[config.mk]
export PLATFORM = ihp-sg13g2
export DESIGN_NAME = rx_frame_controller
export DESIGN_NICKNAME = d
export VERILOG_FILES = /design/src/rtl/rx_frame_controller.sv
export SDC_FILE = /design/constraint.sdc
export NUM_CORES = 1
export LEC_CHECK = 0
export ABC_AREA = 1
export BUFFER_PORTS_ARGS = -buffer_cell sg13g2_buf_1
export CAP_MARGIN = 0
export CORE_MARGIN = 20
export CORE_UTILIZATION = 35
export DETAILED_ROUTE_END_ITERATION = 6
export PLACE_DENSITY = 0.51
export SETUP_SLACK_MARGIN = 0.1
export SLEW_MARGIN = 25
export SYNTH_ARGS = -nofsm -noshare
export SYNTH_HDL_FRONTEND = slang
export SYNTH_SLANG_ARGS = --single-unit
[constraint.sdc]
create_clock -name CLK -period 1.6 [get_ports CLK]
set_input_delay 0.08 -clock CLK [delete_from_list [all_inputs] [get_ports CLK]]
set_output_delay 0.08 -clock CLK [all_outputs]
set_load 0.03 [all_outputs]
[src/rtl/rx_frame_controller.sv]
// rx_frame_controller: hunts for SYNC, collects a length-prefixed payload from the UART byte
// receiver and drains it over valid/ready. Define RX_FRAME_CHECKSUM_EN to require a trailing sum byte.
module rx_frame_controller #(
  parameter int         MAX_LEN = 16,
  parameter int         TIMEOUT = 50000,
  parameter logic [7:0] SYNC    = 8'hAA
) (
  input  logic       CLK,
  input  logic       RSTn,
  input  logic       RX_Done_Sig,
  input  logic [7:0] RX_Data,
  output logic       RX_En_Sig,
  output logic [7:0] Frame_Data,
  output logic       Frame_Valid,
  output logic       Frame_Last,
  input  logic       Frame_Ready,
  output logic       Err_Sig,
  output logic [1:0] Err_Code
);

  localparam int AW = $clog2(MAX_LEN);
  localparam int TW = $clog2(TIMEOUT + 1);
  localparam logic [7:0]    MAX_LEN_B = 8'(MAX_LEN);
  localparam logic [TW-1:0] TMO_LAST  = TW'(TIMEOUT - 1);

  typedef enum logic [2:0] {
    HUNT,
    LEN,
    PAYLOAD,
`ifdef RX_FRAME_CHECKSUM_EN
    CSUM,
`endif
    DRAIN
  } state_t;

  state_t        state_q, state_d;
  logic [7:0]    len_q, len_d;
  logic [7:0]    idx_q, idx_d;
  logic [7:0]    rd_q, rd_d, rd_next;
  logic [7:0]    data_q, data_d;
  logic [TW-1:0] tmo_q, tmo_d;
  logic          err_q, err_d;
  logic [1:0]    code_q, code_d;
  logic          in_frame;
  logic [7:0]    payload_buf [MAX_LEN];
`ifdef RX_FRAME_CHECKSUM_EN
  logic [7:0]    sum_q, sum_d;
`endif

  assign rd_next  = rd_q + 8'd1;
  assign in_frame = (state_q != HUNT) && (state_q != DRAIN);

  assign RX_En_Sig   = (state_q != DRAIN);
  assign Frame_Valid = (state_q == DRAIN);
  assign Frame_Last  = Frame_Valid && (rd_q == len_q - 8'd1);
  assign Frame_Data  = data_q;
  assign Err_Sig     = err_q;
  assign Err_Code    = code_q;

  // Frame_Data is preloaded on entry to DRAIN so Valid and the first byte appear together.
  always_comb begin
    state_d = state_q;
    len_d   = len_q;
    idx_d   = idx_q;
    rd_d    = rd_q;
    data_d  = data_q;
    err_d   = 1'b0;
    code_d  = code_q;
`ifdef RX_FRAME_CHECKSUM_EN
    sum_d   = sum_q;
`endif
    tmo_d   = (RX_Done_Sig || !in_frame) ? '0 : tmo_q + TW'(1);

    case (state_q)
      HUNT: begin
        if (RX_Done_Sig && RX_Data == SYNC) state_d = LEN;
      end
      LEN: begin
        if (RX_Done_Sig) begin
          if (RX_Data == 8'd0 || RX_Data > MAX_LEN_B) begin
            state_d = HUNT;
            err_d   = 1'b1;
            code_d  = 2'd1;
          end else begin
            len_d   = RX_Data;
            idx_d   = 8'd0;
`ifdef RX_FRAME_CHECKSUM_EN
            sum_d   = RX_Data;
`endif
            state_d = PAYLOAD;
          end
        end
      end
      PAYLOAD: begin
        if (RX_Done_Sig) begin
          idx_d = idx_q + 8'd1;
`ifdef RX_FRAME_CHECKSUM_EN
          sum_d = sum_q + RX_Data;
          if (idx_q == len_q - 8'd1) state_d = CSUM;
`else
          // A one-byte frame is still being written to the buffer, so bypass it.
          if (idx_q == len_q - 8'd1) begin
            state_d = DRAIN;
            rd_d    = 8'd0;
            data_d  = (idx_q == 8'd0) ? RX_Data : payload_buf[0];
          end
`endif
        end
      end
`ifdef RX_FRAME_CHECKSUM_EN
      CSUM: begin
        if (RX_Done_Sig) begin
          if (RX_Data == sum_q) begin
            state_d = DRAIN;
            rd_d    = 8'd0;
            data_d  = payload_buf[0];
          end else begin
            state_d = HUNT;
            err_d   = 1'b1;
            code_d  = 2'd2;
          end
        end
      end
`endif
      DRAIN: begin
        if (Frame_Ready) begin
          if (Frame_Last) begin
            state_d = HUNT;
          end else begin
            rd_d   = rd_next;
            data_d = payload_buf[rd_next[AW-1:0]];
          end
        end
      end
      default: state_d = HUNT;
    endcase

    // A byte arriving on the expiry cycle keeps the frame alive.
    if (in_frame && !RX_Done_Sig && tmo_q == TMO_LAST) begin
      state_d = HUNT;
      err_d   = 1'b1;
      code_d  = 2'd3;
    end
  end

  always_ff @(posedge CLK or negedge RSTn) begin
    if (!RSTn) begin
      state_q <= HUNT;
      len_q   <= '0;
      idx_q   <= '0;
      rd_q    <= '0;
      data_q  <= '0;
      tmo_q   <= '0;
      err_q   <= 1'b0;
      code_q  <= '0;
    end else begin
      state_q <= state_d;
      len_q   <= len_d;
      idx_q   <= idx_d;
      rd_q    <= rd_d;
      data_q  <= data_d;
      tmo_q   <= tmo_d;
      err_q   <= err_d;
      code_q  <= code_d;
    end
  end

`ifdef RX_FRAME_CHECKSUM_EN
  always_ff @(posedge CLK or negedge RSTn) begin
    if (!RSTn) sum_q <= '0;
    else       sum_q <= sum_d;
  end
`endif

  always_ff @(posedge CLK) begin
    if (state_q == PAYLOAD && RX_Done_Sig) payload_buf[idx_q[AW-1:0]] <= RX_Data;
  end

endmodule

Yosys cells after proc, flatten, opt, wreduce, memory -nomap -nowiden
Memory sizes are Yosys's and may differ from the RTL's.
Cells that the tools add are included.
W data, S select, Z words.
{"block": "word_totals", "inputBits": 12, "reg_bits": 54, "mem_count": 1, "mem_bits_rw": 128}
{"memory": "payload_buf", "words": 16, "width": 8, "read_ports": 2, "rd_clocked_by_memory_dff": 0, "write_ports": 1, "line": "45", "text": "logic [7:0] payload_buf [MAX_LEN];"}
{"block": "classes", "order_cmp": 1, "n_reduce_logical": 24, "bitwise": 1, "add_sub_neg": 4, "eq_ne": 20, "muxes": 35}
{"op": "$mux W8", "n": 12}
{"op": "$pmux W8 S2", "n": 3}
{"op": "$mux W3", "n": 7}
{"op": "$add A16 B1 Y16 const B", "n": 1}
{"op": "$add A8 B1 Y8 const B", "n": 2}
{"op": "$eq A16 B16 Y1 const B", "n": 1}
{"op": "$eq A8 B8 Y1", "n": 2}
{"op": "$logic_not A8 Y1", "n": 2}
{"op": "$mux W16", "n": 1}
{"op": "$ne A3 B3 Y1 const B", "n": 4}
{"op": "$pmux W3 S4", "n": 1}
{"op": "$mux W2", "n": 5}
{"op": "$ne A2 B2 Y1 const B", "n": 5}
{"op": "$reduce_bool A2 Y1", "n": 5}
{"op": "$eq A8 B8 Y1 const B", "n": 1}
{"op": "$gt A8 B5 Y1 const B", "n": 1}
{"op": "$sub A8 B1 Y8 const B", "n": 1}
{"op": "$eq A3 B2 Y1 const B", "n": 2}
{"op": "$logic_and A1 B1 Y1", "n": 6}
{"op": "$mux W1", "n": 6}
{"op": "$ne A3 B1 Y1 const B", "n": 2}
{"op": "$reduce_and A3 Y1", "n": 2}
{"op": "$reduce_and A6 Y1", "n": 1}
{"op": "$reduce_and A5 Y1", "n": 1}
{"op": "other kinds (9)", "n": 11}

Longest topological paths before layout
Gate-level depths: netlist of run 1.
{"block": "logic_depth", "ltp_word": 7, "depth_mapped": 17, "mapped_depth_nobuf": 16}

Worst setup path before layout of run 1
OpenSTA, ideal clock, no wires.
{"block": "synth_path", "path_kind": "register to register", "start": "register len_q[0]", "end": "register rd_q[1]", "arrival_time_ns": 1.398, "stages_incl_launch_ff": 14, "setup_time_ns": 0.123, "slack_ns": 0.078, "required_time_ns": 1.477, "n_path_buf": 2, "cell_sequence": "dfrbpq_1 -> buf_8 -> nor2_2 -> nand4_1 -> nor2_2 -> xnor2_1 -> xnor2_1 -> nor2_1 -> and2_2 -> nor2_2 -> nand2_2 -> buf_8 -> nor2_1 -> a21oi_1"}
{"block": "synth_between", "elab_chain_len": 5, "word_cells_on_any_way": 7, "cone_classes": "1 x add/sub; 4 x eq/ne; 2 x reduce/logical"}
{"item": "from (decl)", "line": "37", "text": "logic [7:0] len_q, len_d;"}
{"item": "from (signal assigned)", "line": "158", "text": "len_q <= len_d;"}
{"item": "$sub A8 B1 Y8", "line": "55", "text": "assign Frame_Last = Frame_Valid && (rd_q == len_q - 8'd1);"}
{"item": "$eq A8 B8 Y1", "line": "55"}
{"item": "$logic_and A1 B1 Y1", "line": "55"}
{"item": "via Frame_Last", "line": "15", "text": "output logic Frame_Last,"}
{"item": "$ne A2 B2 Y1 (no line)"}
{"item": "$reduce_and A5 Y1 (no line)"}
{"item": "to (signal assigned)", "line": "160", "text": "rd_q <= rd_d;"}
{"item": "to (decl)", "line": "39", "text": "logic [7:0] rd_q, rd_d, rd_next;"}
The timed path passes the listed nets, and every way through them passes these cells.
A chain may end at the register's enable or synchronous reset.

Worst setup path in the final report of run 1
{"block": "layout_path", "start": "register len_q[0]", "end": "register data_q[5], in the netlist Frame_Data[5]"}
{"block": "layout_between", "elab_chain_len": 5, "word_cells_on_any_way": 7, "cone_classes": "1 x add/sub; 4 x eq/ne; 2 x reduce/logical"}
{"item": "$sub A8 B1 Y8 (*)", "line": "55, 102"}
{"item": "$eq A8 B8 Y1", "line": "55"}
{"item": "$logic_and A1 B1 Y1", "line": "55"}
{"item": "$ne A2 B2 Y1 (no line)"}
{"item": "$reduce_and A5 Y1 (no line) (*)"}
{"item": "to (signal assigned)", "line": "161", "text": "data_q <= data_d;"}
{"item": "to (decl)", "line": "40", "text": "logic [7:0] data_q, data_d;"}
Every way passes the cells marked *; elsewhere a longest branch is shown, timed or not.

==> results of run 1 <==
==> critical path, cell delays in order, from the launching register on <==
cell and delay, ps:
dfrbpq_2 180, nor2_2 80, nand4_1 130, buf_1 100, nor2_2 90, xnor2_1 130, buf_2 110, xnor2_1 90
nand3_1 110, nand2_2 50, nand2_2 120, buf_1 120, buf_8 80, nor2_2 50, a21oi_2 30
==> cell families (layout without fill, tap and decap cells) <==
kind of cell              count (synthesis)  in the layout  synth area share (%)
DFF                                     181            181                  56.8
buffers and inverters                   115            310                  5.30
and+or+nand+nor                         411            411                  21.3
AOI/OAI and AO/OA                       243            243                  15.0
xor gates and xnor gates                 18             18                  1.67
other                                     1            128                0.0465
==> flip-flops by register name, indices dropped and copies added, names as in the netlist <==
register and flops:
idx_q 8, Err_Code 2, tmo_q 16, Err_Sig 1, Frame_Data 8, payload_buf 128
state_q 2, len_q 8, rd_q 8
==> power groups by stage <==
stage                     Combinational (mW)  Sequential [mW]  Clock (mW)
after floorplan                         1.59             7.82           0
after CTS                               2.62             7.83        4.53
after global placement                  2.55             7.88           0
after global routing                    2.99             7.91        4.73
after detailed placement                2.56             7.89           0
final                                   2.68             7.83        4.48
==> metrics by stage <==
step	cells	utilization [%]	power [mW]
after floorplan	1096	-	9.41
after global placement	1218	40.2	10.4
after detailed placement	1218	40.2	10.4
after CTS	1287	44.1	15.0
after global routing	1291	44.4	15.6
final	1291	44.4	15.0
==> per-layer routing <==
layer | track usage (%) | share of wire, %
Metal2 | 17.5 | 53
Metal3 | 12.0 | 45
Metal4 | 0.0764 | 2.5
Metal5 | 0 | 0.13
==> layout make-up <==
type | count | area, µm²
fillers | 2678 | 24300
flip-flops and latches | 181 | 8870
multi-input cells | 672 | 6030
repair buffers | 187 | 1720
clock buffers | 49 | 1500
tie cells | 128 | 929
inverters | 63 | 352
clock inverters | 11 | 59.9
==> cell usage after synthesis (all sizes together) <==
cell type / instances / area [µm²]
nor3: 20 / 189
nor2: 74 / 559
buf: 52 / 481
dfrbpq: 181 / 8870
a21oi: 39 / 359
a21o: 2 / 25.4
nand2b: 3 / 27.2
nand3: 50 / 454
a221oi: 4 / 58.1
nand2: 229 / 1690
or4: 1 / 14.5
nor4: 4 / 65.3
inv: 63 / 347
o21ai: 144 / 1310
xnor2: 18 / 261
or2: 1 / 9.07
nor2b: 9 / 88.9
and3: 3 / 38.1
tiehi: 1 / 7.26
a22oi: 54 / 586
nand4: 15 / 163
and2: 2 / 20.0
==> worst max path at each step <==
stage	from	endpoint	slack, ps
final	len_q[0]	Frame_Data[5]	20
after floorplan	len_q[0]	rd_q[1]	80
after CTS	len_q[1]	rd_q[6]	8
after detailed placement	len_q[0]	rd_q[3]	-4
after global placement	RX_Data[1]	len_q[4]	-20
after global routing	len_q[0]	Frame_Data[5]	-130
==> timing repair <==
action	in CTS	in global routing
endpoints found under the setup margin	19	113
hold endpoints to repair	3	0
pin swaps	9	13
setup buffers	6	4
hold buffers	3	0
resized for setup	17	29
==> flow_summary_export.csv, run 1 <==
group,metric,value,unit
run_status,status,"finished, violations left",
run_status,violations,"max-fanout violations",
sta,period_needed,1580,ps
worst_setup_path,setup.worst_path.end_class,"flop",
clocking,cts.path.max_buffers,3,
yosys,yosysWarnings,1,
yosys,synth_area,0.0156,mm²
worst_setup_path,r2r_setup_slack,20,ps
place,dp_slack,-3.69,ps
layout,fin_area,0.0195,mm²
hold_path,hold_path_depth,4,
global_route,grt_pass1_wl,51800,µm
yosys,syn_inst,969,
clocking,path_clk_slew,30,ps
layout,drive_gt1_share,12.2,%
sta,setup_slack,15.9,ps
hold_path,min_to,"len_q[4]",
route,drc,0,
sta,fmax,0.631,GHz
sta,worst_pin_slew,301,ps
yosys,synth.distinct_cells,33,
sta,clock_skew,5.00,ps
power_and_ir_drop,p_seq_share,52.2,%
global_route,grt_max_degree,17,
clocking,clk_latency,370,ps
layout,layout_commonest_cell,"nand2_1",
flow_run,max_cap_viol_count,0,
yosys,synth_sequential_area_ratio,56.8,%
layout,final_cell_mix,"204 x nand2_1, 179 x dfrbpq_1, 144 x o21ai_1",
global_route,grt-ovfl-total,0,
global_route,grtUsageTotal,7.27,%
sta,whs,36.8,ps
floorplan,ios,26,
worst_setup_path,crit_type,"reg2reg",
global_route,antenna_found_initial,0,
layout,syn_to_final_growth,24.6,%
route,dr.pass1.iters,4,
hold_path,min-delay-start,"RX_Data[4]",
power_and_ir_drop,powerDensity,770,mW/mm²
yosys,ys_seq_elements,181,
hold_path,worstHoldPathType,"in2reg",
sta,setup_tns,0,ps
route,vias_per_cell,5.79,
worst_setup_path,worstReg2RegEnd,"Frame_Data[5]",
power_and_ir_drop,ir_drop,14.4,mV
layout,num_antenna_cells,0,
sta,rsz0062_at_grt,"yes",
clocking,cts.sinks,181,
route,drtIter0Drc,329,
sta,finalMaxSlewViolations,0,
floorplan,die_x,251,µm
floorplan,die_h,251,µm
sta,slew_headroom,88.0,%
power_and_ir_drop,p_clk_share,29.9,%
route,wl,33800,µm
worst_setup_path,ff2ff_path_depth,14,
layout,layout.nets,1294,
floorplan,core_area,0.0438,mm²
worst_setup_path,worstPathArrival,1840,ps
route,routedLengthmetal2,17800,µm
power_and_ir_drop,sw_frac_of_total,23.4,%
floorplan,row_count,55,
floorplan,tapCellCount,0,
sta,period_share,99.0,%
worst_setup_path,r2r-start,"len_q[0]",
yosys,syn_area_per_cell,16.1,µm²
clocking,htreeDepth,5,
sta,fanout_violations,1,
clocking,cts_tree,"done",
power_and_ir_drop,comb_power_share,17.9,%
power_and_ir_drop,p_int,11.5,mW
clocking,cts_made_buffers,49,
route,vias,7470,
sta,setup_viol,0,
worst_setup_path,crit_fanout,6,
place,port_buffers,25,
floorplan,fp.dieArea,0.0631,mm²
route,ant_nets,0,
place,placed_area,0.0176,mm²
route,wl_metal3,15100,µm
power_and_ir_drop,p_leak,1610,nW
place,gp_congestion,0.456,
sta,hold_viol,0,
power_and_ir_drop,switching_power,3.51,mW
global_route,grt_pass1_vias,7697,
floorplan,floorplan.initialDensity,35.7,%
worst_setup_path,crit_required,1860,ps
place,dp_hpwl,25700,µm
worst_setup_path,start_kind,"flop",
route,wl_metal4,830,µm
route,avgRoutedWirePerCell,26.2,µm
clocking,clock-root-buffer,"buf_8",
Power figures use the tool's default switching activity.
==> run 2: changes to the inputs <==
--- a/config.mk
+++ b/config.mk
@@ -11,7 +11,7 @@
 export CORE_MARGIN = 20
 export CORE_UTILIZATION = 35
 export DETAILED_ROUTE_END_ITERATION = 6
-export PLACE_DENSITY = 0.51
+export PLACE_DENSITY = 0.53
 export SETUP_SLACK_MARGIN = 0.1
 export SLEW_MARGIN = 25
 export SYNTH_ARGS = -nofsm -noshare
==> constraint.sdc (replaced) <==
create_clock -name CLK -period 1.3 [get_ports CLK]
set_input_delay 0.065 -clock CLK [delete_from_list [all_inputs] [get_ports CLK]]
set_output_delay 0.065 -clock CLK [all_outputs]
set_load 0.03 [all_outputs]
==> flow_summary_export.csv, run 2 (synthesis gave the netlist of run 1 again) <==
group,metric,value,unit
run_status,status,"finished, violations left",
run_status,violations,"max-fanout violations, negative setup slack",
layout,fin_area,0.0217,mm²
route,drtIter0Drc,397,
layout,regArea,0.00888,mm²
worst_setup_path,worstPathCellList,"nor2_2 > nand4_1 > buf_1 > nor2_2 > nand3_1 > nand2_2 > xnor2_1 > and2_2 > buf_2 > buf_8",
layout,multiInputGateArea,0.00629,mm²
sta,period_share,124,%
floorplan,floorplan.initialDensity,35.7,%
global_route,grt_max_degree,17,
clocking,path_clk_slew,30,ps
flow_run,max_cap_viol_count,0,
worst_setup_path,crit_required,1240,ps
floorplan,row_count,55,
sta,fmax,0.620,GHz
clocking,clock-root-buffer,"buf_8",
power_and_ir_drop,powerDensity,884,mW/mm²
worst_setup_path,critPathMaxStageDelay,190,ps
global_route,grt_pass1_vias,8004,
sta,clock_skew,13.7,ps
layout,syn_to_final_growth,39.1,%
layout,layout.nets,1409,
sta,finalMaxSlewViolations,0,
layout,layout_commonest_cell,"dfrbpq_1",
global_route,grt_pass1_wl,53800,µm
worst_setup_path,r2r_setup_slack,-310,ps
place,gp_congestion,0.468,
hold_path,worstHoldPathType,"in2reg",
clocking,htreeDepth,5,
worst_setup_path,worstReg2RegEnd,"Frame_Data[7]",
floorplan,die_x,251,µm
clocking,cts_made_buffers,49,
route,vias,7771,
layout,largest_register_ffs,128,
sta,worst_pin_slew,342,ps
route,wl,35000,µm
floorplan,die_h,251,µm
power_and_ir_drop,p_leak,1520,nW
hold_path,hold_path_depth,4,
sta,fanout_violations,1,
sta,hold_viol,0,
sta,rsz0062_at_grt,"yes",
route,avgRoutedWirePerCell,24.9,µm
layout,drive_gt1_share,21.5,%
worst_setup_path,worstPathArrival,1550,ps
layout,num_antenna_cells,0,
worst_setup_path,r2r-start,"len_q[1]",
clocking,cts_tree,"done",
place,placed_area,0.0186,mm²
floorplan,tapCellCount,0,
route,drc,0,
worst_setup_path,setup.worst_path.end_class,"primary output",
worst_setup_path,crit_type,"reg2out",
hold_path,min-delay-start,"RX_Data[2]",
clocking,cts.sinks,181,
layout,nFillCells,2549,
worst_setup_path,cp_slowest_cell,"dfrbpq_2",
worst_setup_path,crit_fanout,3,
power_and_ir_drop,power,19.2,mW
worst_setup_path,ff2ff_path_depth,17,
place,dp_hpwl,26100,µm
global_route,grtUsageTotal,7.44,%
floorplan,core_area,0.0438,mm²
power_and_ir_drop,ir_drop,23.8,mV
sta,period_needed,1610,ps
route,dr.pass1.iters,4,
sta,setup_slack,-312,ps
worst_setup_path,start_kind,"flop",
sta,slew_headroom,86.4,%
hold_path,min_to,"len_q[2]",
clocking,clk_latency,380,ps
floorplan,fp.dieArea,0.0631,mm²
global_route,antenna_found_initial,0,
layout,final_cell_mix,"175 x dfrbpq_1, 173 x buf_1, 165 x nand2_1",
place,port_buffers,25,
worst_setup_path,crit_top_cell,"nor2_2",
clocking,cts.path.max_buffers,3,
route,ant_nets,0,
sta,setup_viol,39,
route,vias_per_cell,5.53,
global_route,grt-ovfl-total,0,
floorplan,ios,26,
[run 2: cell types whose count changed in the layout (fill, tap and decap cells not counted), sizes merged]
cell         change
dlygate4sd3      +2
buf            +113
[run 2: per-stage QoR]
stage               hold WS (ps)  std cells  utilization (%)  setup WS (ps)  TNS, ps
floorplan                    162       1096                -           -222    -3590
global placement             277       1295             42.6           -253    -5400
detailed placement           280       1295             42.6           -293    -6520
CTS                         7.30       1394             48.5           -298    -4470
global route                2.30       1406             49.6           -501   -16690
finish                      29.4       1406             49.6           -312    -5780
[run 2: routing by layer]
layer	global-route usage, %	vias to the layer above	routed length [µm]
Metal1	-	4169	-
Metal2	18.3	3481	18900
Metal3	11.9	119	15100
Metal4	0.215	2	1050
Metal5	0	-	47
[run 2: final cells by class]
| class | instances | area share (%) |
|---|---|---|
| Tie cell | 128 | 4.28 |
| Timing Repair Buffer | 302 | 17.0 |
| Clock inverter | 11 | 0.276 |
| Sequential cell | 181 | 40.9 |
| Multi-Input combinational cell | 672 | 29.0 |
| Inverter | 63 | 1.66 |
| Clock buffer | 49 | 6.92 |
[run 2: timing repair]
| action | in CTS | in global routing |
|---|---|---|
| resized for setup | 126 | 64 |
| endpoints found under the setup margin | 160 | 173 |
| hold buffers | 4 | 1 |
| hold endpoints to repair | 7 | 1 |
| pin swaps | 12 | 9 |
| setup buffers | 35 | 11 |
[run 2: worst max path at each step]
stage / start / endpoint / slack (ps) / depth (start not counted)
finish: len_q[1] / Frame_Last / -310 / 10
global route: len_q[1] / Frame_Data[7] / -500 / 17
CTS: len_q[1] / Frame_Last / -300 / 13
detailed placement: len_q[0] / Frame_Data[5] / -290 / 17
global placement: len_q[0] / Frame_Data[5] / -250 / 13
floorplan: len_q[0] / Frame_Data[5] / -220 / 13
[run 2: critical path: cells and delay by family, from the launching register on]
| kind | cells | cell delay, ps |
|---|---|---|
| flops | 1 | 190 |
| xor+xnor | 1 | 100 |
| buf+inv | 3 | 270 |
| simple gates | 6 | 620 |
[run 2: report_power, final]
group	switching, mW	total (mW)	internal [mW]
logic	2.26	4.07	1.81
registers	0.465	9.64	9.18
clock network	1.82	5.50	3.68
